$ cat src/rtl/nd_2to1_arb.sv
// Merges messages from two 4-phase producers onto one 4-phase consumer channel, round-robin.
// Latency: producer ack 1 edge after req is sampled; output req 1 edge after the buffer fills.
// Backpressure: one-deep buffer per input; a full buffer holds its producer's req unacked until the output frees it.
module nd_2to1_arb #(
    parameter int ASZ        = 8,
    parameter int DSZ        = 8,
    parameter int RSZ        = 4,
    parameter int FIRST_PRIO = 0
) (
    input  logic           gch_clk,
    input  logic           gch_reset,
    output logic           gch_ready,
    input  logic           rcv0_req_in,
    output logic           rcv0_ack_out,
    input  logic [ASZ-1:0] rcv0_src,
    input  logic [ASZ-1:0] rcv0_dst,
    input  logic [DSZ-1:0] rcv0_dat,
    input  logic [RSZ-1:0] rcv0_red,
    input  logic           rcv1_req_in,
    output logic           rcv1_ack_out,
    input  logic [ASZ-1:0] rcv1_src,
    input  logic [ASZ-1:0] rcv1_dst,
    input  logic [DSZ-1:0] rcv1_dat,
    input  logic [RSZ-1:0] rcv1_red,
    output logic           snd0_req_out,
    input  logic           snd0_ack_in,
    output logic [ASZ-1:0] snd0_src,
    output logic [ASZ-1:0] snd0_dst,
    output logic [DSZ-1:0] snd0_dat,
    output logic [RSZ-1:0] snd0_red
);

    localparam int   MW        = 2 * ASZ + DSZ + RSZ;
    // last_grant starts on the input that does NOT have first priority
    localparam logic LAST_INIT = (FIRST_PRIO == 0) ? 1'b1 : 1'b0;

    typedef enum logic [1:0] {
        S_IDLE = 2'd0,
        S_SEND = 2'd1,
        S_DROP = 2'd2
    } state_t;

    state_t          r_state;
    state_t          w_state_nxt;
    logic            r_ready;
    logic [1:0]      r_ack;
    logic [1:0]      r_full;
    logic [MW-1:0]   r_buf0;
    logic [MW-1:0]   r_buf1;
    logic [MW-1:0]   r_snd_msg;
    logic            r_snd_req;
    logic            r_grant;
    logic            r_last;

    logic [1:0]      w_req;
    logic [MW-1:0]   w_msg0;
    logic [MW-1:0]   w_msg1;
    logic [1:0]      w_accept;
    logic [1:0]      w_release;
    logic            w_free;
    logic [1:0]      w_free_vec;
    logic            w_grant_vld;
    logic            w_grant_sel;

    assign w_req      = {rcv1_req_in, rcv0_req_in};
    assign w_msg0     = {rcv0_src, rcv0_dst, rcv0_dat, rcv0_red};
    assign w_msg1     = {rcv1_src, rcv1_dst, rcv1_dat, rcv1_red};

    // New accept needs req high, previous ack already dropped, and an empty buffer
    assign w_accept   = {2{r_ready}} & w_req & ~r_ack & ~r_full;
    assign w_release  = {2{r_ready}} & ~w_req & r_ack;

    // Consumer ack in SEND retires the granted buffer
    assign w_free     = r_ready & (r_state == S_SEND) & snd0_ack_in;
    assign w_free_vec = {w_free & r_grant, w_free & ~r_grant};

    // Both full: alternate away from the last served input; otherwise take whichever is full
    assign w_grant_vld = r_ready & (r_state == S_IDLE) & (|r_full);
    assign w_grant_sel = (&r_full) ? ~r_last : r_full[1];

    // Block becomes ready on the first edge after reset release
    always_ff @(posedge gch_clk or negedge gch_reset) begin
        if (!gch_reset) r_ready <= 1'b0;
        else            r_ready <= 1'b1;
    end

    // Per-input handshake and buffer occupancy
    always_ff @(posedge gch_clk or negedge gch_reset) begin
        if (!gch_reset) begin
            r_ack  <= 2'b00;
            r_full <= 2'b00;
        end else begin
            for (int k = 0; k < 2; k++) begin
                if (w_accept[k]) begin
                    r_full[k] <= 1'b1;
                    r_ack[k]  <= 1'b1;
                end else begin
                    if (w_free_vec[k]) r_full[k] <= 1'b0;
                    if (w_release[k])  r_ack[k]  <= 1'b0;
                end
            end
        end
    end

    // Message payload is captured only on the accept edge
    always_ff @(posedge gch_clk or negedge gch_reset) begin
        if (!gch_reset) begin
            r_buf0 <= '0;
            r_buf1 <= '0;
        end else begin
            if (w_accept[0]) r_buf0 <= w_msg0;
            if (w_accept[1]) r_buf1 <= w_msg1;
        end
    end

    // Output FSM state register
    always_ff @(posedge gch_clk or negedge gch_reset) begin
        if (!gch_reset) r_state <= S_IDLE;
        else            r_state <= w_state_nxt;
    end

    // Output FSM next state: IDLE grants, SEND waits ack high, DROP waits ack low
    always_comb begin
        w_state_nxt = r_state;
        case (r_state)
            S_IDLE:  if (w_grant_vld)                 w_state_nxt = S_SEND;
            S_SEND:  if (w_free)                      w_state_nxt = S_DROP;
            S_DROP:  if (r_ready && !snd0_ack_in)     w_state_nxt = S_IDLE;
            default:                                  w_state_nxt = S_IDLE;
        endcase
    end

    // Output message, request and round-robin history; payload only changes on a grant
    always_ff @(posedge gch_clk or negedge gch_reset) begin
        if (!gch_reset) begin
            r_snd_msg <= '0;
            r_snd_req <= 1'b0;
            r_grant   <= 1'b0;
            r_last    <= LAST_INIT;
        end else if (w_grant_vld) begin
            r_snd_msg <= w_grant_sel ? r_buf1 : r_buf0;
            r_snd_req <= 1'b1;
            r_grant   <= w_grant_sel;
        end else if (w_free) begin
            r_snd_req <= 1'b0;
            r_last    <= r_grant;
        end
    end

    assign gch_ready    = r_ready;
    assign rcv0_ack_out = r_ack[0];
    assign rcv1_ack_out = r_ack[1];
    assign snd0_req_out = r_snd_req;
    assign {snd0_src, snd0_dst, snd0_dat, snd0_red} = r_snd_msg;

endmodule
$ cat config.mk
export PLATFORM = asap7
export DESIGN_NAME = nd_2to1_arb
export DESIGN_NICKNAME = d
export VERILOG_FILES = /design/src/rtl/nd_2to1_arb.sv
export SDC_FILE = /design/constraint.sdc
export NUM_CORES = 1
export LEC_CHECK = 0
export BUFFER_PORTS_ARGS = -buffer_cell BUFx4_ASAP7_75t_R
export CORE_UTILIZATION = 40
export CORNER = TC
export DETAILED_ROUTE_END_ITERATION = 10
export HOLD_SLACK_MARGIN = 6.0
export PLACE_DENSITY_LB_ADDON = 0.2
export SLEW_MARGIN = 40
export SYNTH_ARGS = -nofsm -noshare
export SYNTH_HDL_FRONTEND = slang
export SYNTH_SLANG_ARGS = --single-unit
$ cat constraint.sdc
# times in ps, capacitances in fF
create_clock -name gch_clk -period 320 [get_ports gch_clk]
set_clock_uncertainty 10 [all_clocks]
set_input_delay 64 -clock gch_clk [delete_from_list [all_inputs] [get_ports gch_clk]]
set_output_delay 64 -clock gch_clk [all_outputs]
set_load 2 [all_outputs]
# Word level (Yosys, flattened, before mapping)
# Cells that the tools add are included.
[word_totals]
register_bits = 94
latchBits = 0
ram_bits = 0
rom_bits = 0
inputBits = 61
output_inout_bits = 32
n_memories = 0
[op_classes]
add_sub_neg = 0
n_mul = 0
div = 0
n_lt_le_gt_ge = 0
eq_ne = 5
shift = 0
mux = 16
bitwise = 17
n_reduce_logical = 12
[op_table]
columns = ["operator", "n"]
rows = [
  ["two-way mux 28 bit", 1],
  ["two-way mux 1 bit", 11],
  ["bitwise AND 2 bit", 5],
  ["nonzero test 2 bit", 5],
  ["bitwise AND 1 bit", 6],
  ["two-way mux 2 bit", 3],
  ["!= test 2 bit, second input constant", 3],
  ["inverter 2 bit", 3],
  ["case mux 2 bit (3 select lines)", 1],
  ["AND reduction 2 bit", 2],
  ["inverter 1 bit", 3],
  ["AND reduction 3 bit", 1],
  ["== test 2 x 1 -> 1 bit, second input constant", 1],
  ["== test 2 bit, second input constant", 1],
  ["logical NOT 2 bit", 1],
  ["OR reduction 2 bit", 1],
  ["logical AND 1 bit", 1],
  ["logical NOT 1 bit", 1],
]

# Logic depth before layout (Yosys ltp)
# Gate-level depths: netlist (run 1).
[depth]
word_depth = 6
depth_mapped = 6

# Worst setup path before layout (run 1)
# Ideal clock, no wire load.
[synth_path]
path_kind = "register to register"
from = "register r_ready, in the netlist gch_ready"
to = "register r_buf1[1]"
setup_ps = 19.3
arrival_ps = 212.6
required_ps = 290.7
slack_ps = 78.1
path_stages_with_launch = 6
path_buffers = 2
period_less_slack_ps = 241.9
cell_sequence = "DFFASRHQNx1 INVx1 BUFx2 BUFx2 AND5x1 AO21x1"
[synth_via]
elab_chain_len = 3
[synth_lines]
columns = ["element", "line", "rtl"]
rows = [
  ["from (decl)", "45", "logic r_ready;"],
  ["from (signal assigned)", "83", "if (!gch_reset) r_ready <= 1'b0;"],
  ["from (signal assigned)", "84", "else r_ready <= 1'b1;"],
  ["bitwise AND 2 bit (3 in series)", "70", "assign w_accept = {2{r_ready}} & w_req & ~r_ack & ~r_full;"],
  ["to (signal assigned)", "112", "if (w_accept[1]) r_buf1 <= w_msg1;"],
  ["to (decl)", "49", "logic [MW-1:0] r_buf1;"],
]
# No other way between the ends.
# A chain may end at the register's enable or synchronous reset.

# Worst setup path after layout (run 1)
[layout_path]
from = "register r_ready, in the netlist gch_ready"
to = "output gch_ready"
[layout_lines]
columns = ["element", "line", "rtl"]
rows = [
  ["to (decl)", "12", "output logic gch_ready,"],
]
# No word-level cell between the ends.

==> results of run 1 <==
==> power breakdown <==
| part | internal [mW] | switching [mW] |
|---|---|---|
| clock | 0.0787 | 0.108 |
| combinational | 0.408 | 0.472 |
| sequential | 0.581 | 0.0880 |
==> registers in the layout (all words and copies together), names as in the netlist, 2 cells and up <==
| signal | flops |
|---|---|
| r_ack | 2 |
| r_buf0 | 28 |
| r_buf1 | 28 |
| r_full | 2 |
| r_snd_msg | 28 |
| r_state | 2 |
==> synth_stat cells, drive strengths merged <==
cell / number
OR3: 28
AND3: 1
OR2: 2
OA211: 1
OA21: 2
AO21: 86
DFFASRHQN: 94
OR4: 4
AND2: 2
OAI21: 4
NAND2: 1
NOR2: 1
AND4: 1
BUF: 56
INV: 97
TIEHI: 1
AOI21: 30
AO32: 28
AND5: 59
==> per-stage QoR <==
step	total power, mW	utilization (%)	hold slack [ps]	setup slack, ps
final	1.74	49.9	17.2	15.5
after global routing	1.80	49.9	15.6	4.76
after CTS	1.74	49.9	21.5	15.5
after detailed placement	1.56	49.0	48.0	46.3
after global placement	1.55	49.0	47.4	49.3
after floorplan	1.38	-	27.3	78.1
==> layout make-up <==
type	instances	area share, %
flip-flops and latches	94	41.8
repair buffers	112	13.3
well taps	96	3.29
clock inverters	1	0.0856
clock buffers	12	1.61
tie cells	95	4.88
inverters	97	5.00
multi-input cells	250	30.0
==> final timing paths <==
kind	start	to	slack, ps	depth (start not counted)
min in group gch_clk	snd0_ack_in	r_state[0]	24	3
max in group asynchronous	gch_reset	r_buf1[26]	180	3
max reg2reg	r_full[0]	r_snd_msg[11]	42	5
min reg2reg	snd0_req_out	snd0_req_out	47	1
max	gch_ready	gch_ready	15	3
min	gch_reset	r_buf0[9]	17	2
==> placed cells by master (no fill, tap or decap), types with 2 or more instances in the layout <==
cell,netlist,routed
BUFx3,13,15
AND2x2,2,2
DFFASRHQNx1,94,94
INVx1,97,96
TIEHIx1,1,95
AOI21x1,30,30
OR3x1,28,28
BUFx4,0,101
OR4x1,4,4
OA21x2,2,2
OR2x2,2,2
AO32x1,28,28
OAI21x1,4,4
BUFx2,42,2
BUFx6f,0,4
AND5x1,59,59
AO21x1,86,86
==> cells by family after synthesis <==
group / after synthesis
AO/OA/AOI/OAI: 151
flip-flops: 94
buffers and inverters: 153
AND/OR/NAND/NOR: 99
other: 1
==> layer usage <==
metal	vias up	part of all wire [%]	global-route usage, %
M7	-	0	0
M4	71	9.0	1.98
M3	370	48	17.1
M6	0	0	0
M2	3040	38	21.2
M5	0	4.6	3.49
M1	1991	-	-
==> repair_timing <==
action | in CTS | in global routing
hold endpoints to repair | 1 | 0
hold buffers | 1 | 0
gates resized for setup | 0 | 0
==> metrics, run 1 <==
H-tree Lvls 3; Die Ht about 15 um; Final Hold Viols 0; Die Wd 15.2 um; Syn Std Cell Area 69.8 um2; # setup viols final 0; CP max FO 45; Gate Count Post-Synth 498; total track usage approximately 8.9%; clock root buffer master BUFx4; setup TNS 0 ps; routed vias 5472; Nets 720; outcome finished clean; crit-path cells INVx2 -> BUFx6f -> BUFx4; Vias/cell between 7 and 8; synth top area cells DFFASRHQNx1, AO21x1, AND5x1, INVx1, AOI21x1; Final Non-Filler Cells between 700 and 800; Arr. time, crit path 231 ps; pin count of the biggest net entering global routing 52; post-synth cell types 21; design area 85.2 um2; CTS buffer count 9; max incr delay on CP 68 ps; max frequency roughly 3.3 GHz; FILL cells approximately 900; cell total after placement 743; maxcap violations 0; largest family of logic cells by synthesized area compound AO/OA/AOI/OAI gates; Longest Clk Path Bufs 2; Leak 53.1 nW; Critical Path Source Type register; drt initial violations 249; final worst path period share 95.2%; area share of and/or/nand/nor cells after synthesis 15.0%; CTS tree built; post-CTS setup buffers 0; Worst slew margin ~52%; Crit Path Class register to primary output; DR WL/cell between 2 and 2.5 um; antenna-violating nets left 0; power per cell area 20400 nW/um2; Sink Count 94; clock slew at reported path FFs 26 ps; IO buf count 92; die area 231 um2; total congestion overflow 0; Min-Delay Path Class input port to asynchronous set/reset pin; syn_area_per_cell 0.140 um2; Seq. cell area 35.6 um2; Adder-Cell Fraction of Synth Area 0%; Worst Tran Pin Value 153 ps; total wire length 1.67 mm; Slowest cell on crit path DFFASRHQNx1; Synth top area share 51.1%; Final Max Slew Viols 0; M4 wire len 150 um; DP Wirelength 1.17 mm; YS warnings 1; Worst VDD drop roughly 5200 uV; CP endpoint kind primary output; M3 WL roughly 810 um; post-synthesis compound-gate area fraction 21.6%; placed cell areas 83.7 um2; gp weighted congestion 0.544; delay-heaviest family, CP buffers and inverters; Syn-to-layout area delta 22.1%; Clock Latency Late Sink 66 ps; initial core utilization 40.9%; data required time at the worst endpoint 246 ps; vias in the first global route approximately 5100; CP bufs+invs 3; TritonRoute pass-1 iters 4; ant diodes 0; Core ar. 171 um2; Ports 93; first-pass GRT wire length roughly 2.6 mm; # rows 48; layout cell share with drive strength beyond 1 20.1%; XOR/XNOR Fraction of Synth Area 0%; Yosys reg bits 94; leading area contributor after synthesis DFFASRHQNx1; RSZ-0062 raised after global routing false; area of the multi-input gates 25.5 um2; Period minus WS final 305 ps; register area share after synthesis 51.1%; M2 WL between 600 and 700 um; DRC 0
(Power assumes the default switching activity.)
==> run 2: changes to the inputs <==
- CORE_UTILIZATION: 40 -> 57
- SETUP_SLACK_MARGIN: not set -> 30.0
==> run 2 against run 1 <==
Net effect: register-to-register slack worse by 9 ps; sequential share of layout area down 0.13 points; hold slack better by 0.088 ps; total power up 2.1%; final cell count down 1.5%; sequential power about the same; combinational power down 0.5%; die area down 26%.
==> metrics, run 2 (synthesized netlist as in run 1, its figures left out) <==
outcome finished clean; Vias/cell 7.42; # setup viols final 0; Core ar. around 120 um2; # rows 40; Longest Clk Path Bufs 2; Ports 93; CTS tree built; Min-Delay Path Class input port to asynchronous set/reset pin; clock root buffer master BUFx4; die area around 170 um2; drt initial violations 263; H-tree Lvls 3; maxcap violations 0; Worst slew margin 36.8%; DRC 0; CP endpoint kind register; Syn-to-layout area delta 22.5%; total wire length between 1.5 and 2 mm; CP max FO 86; final worst path period share 89.5%; clock slew at reported path FFs between 20 and 30 ps; Crit Path Class register to register; Tot Pwr 1.77 mW; Die Ht roughly 13 um; vias in the first global route between 5000 and 6000; most common cell after layout, fill and taps aside BUFx4; Period minus WS final 287 ps; gp weighted congestion 0.529; worst r2r src r_full[1]; Clock Latency Late Sink around 66 ps; power per cell area 20700 nW/um2; Nets 722; max frequency roughly 3.5 GHz; total track usage 11.3%; internal reg-to-reg setup slack 33 ps; most frequent cells in the layout BUFx4, INVx1, TIEHIx1, DFFASRHQNx1, AO21x1; data required time at the worst endpoint ~370 ps; Worst VDD drop 10200 uV; Die Wd approximately 13 um; RSZ-0062 raised after global routing false; first-pass GRT wire length 2.46 mm; Arr. time, crit path 337 ps; Worst Tran Pin Value around 200 ps; Final Hold Viols 0; pin count of the biggest net entering global routing slightly below 90; layout cell share with drive strength beyond 1 20.7%; reg-to-reg endpoint r_snd_msg[8]; setup TNS 0 ps; total congestion overflow 0; biggest regs r_buf0: 28 flops, r_buf1: 28 flops, r_snd_msg: 28 flops; DP Wirelength 1.05 mm; Critical Path Source Type register; CTS buffer count 9; initial core utilization 58.6%; Leak 54.2 nW; IO buf count 92; Sink Count 94; DR WL/cell 2.04 um; ant diodes 0; TritonRoute pass-1 iters 4; reg2reg path depth 4; antenna-violating nets left 0; routed vias around 5500; Final Max Slew Viols 0
## run 2: changes by cell type in the layout (fill, tap and decap cells not counted), sizes merged
cell,delta
BUF,+3
INV,+2
## run 2: cell type report
class                   count  area, um2
clock buffers              13       1.74
clock inverters             3      0.248
fillers                   618       33.5
inverters                  97       4.27
multi-input cells         250       25.5
flip-flops and latches     94       35.6
well taps                  80       2.33
tie cells                  95       4.16
repair buffers            114       11.5
## run 2: worst max-delay path by stage
stage | start | slack [ps] | to | cells past startpoint
after floorplan | gch_ready | 78 | r_buf1[1] | 5
after global placement | r_full[0] | 53 | r_snd_msg[9] | 4
after detailed placement | r_full[0] | 49 | r_snd_msg[10] | 4
after CTS | gch_ready | 40 | gch_ready | 2
after global routing | gch_ready | 32 | gch_ready | 2
final | r_full[1] | 33 | r_snd_msg[8] | 4
## run 2: layer usage
metal | share of wire (%) | track usage, % | wire, um | up-vias
M7 | 0 | 0 | 0 | -
M6 | 0 | 0 | 0 | 0
M5 | 3.9 | 3.91 | 59 | 0
M4 | 14 | 2.62 | 218 | 66
M3 | 48 | 21.6 | 732 | 495
M2 | 34 | 27.6 | 514 | 2974
M1 | - | - | - | 1998
## run 2: timing repair
item / 4_1_cts / 5_1_grt
setup endpoints to repair: 1 / 0
hold buffers: 0 / 1
resized for setup: 1 / 0
endpoints found under the hold margin: 0 / 2
setup buffers: 1 / 0
## run 2: critical path, stage by stage (launching register included)
cell,delay [ps]
DFFASRHQNx1,71
BUFx6f,52
AOI21x1,34
AO21x1,29
AO32x1,31
## run 2: stage by stage
step	instance area (um2)	cells	utilization, %	setup slack, ps	hold WS [ps]
finish	85.4	746	71.8	33.5	17.3
detailed placement	83.3	728	70.0	48.6	49.2
floorplan	73.9	592	-	78.1	27.3
global route	85.4	746	71.8	32.5	19.8
global placement	83.3	728	70.0	52.7	48.1
CTS	85.4	745	71.8	40.4	8.68
## run 2: power by group
part | internal [mW] | switching (mW) | leakage (nW)
Combinational | 0.410 | 0.466 | 35.7
Sequential | 0.581 | 0.0911 | 15.9
Clock | 0.107 | 0.117 | 2.58
Total | 1.10 | 0.674 | 54.2
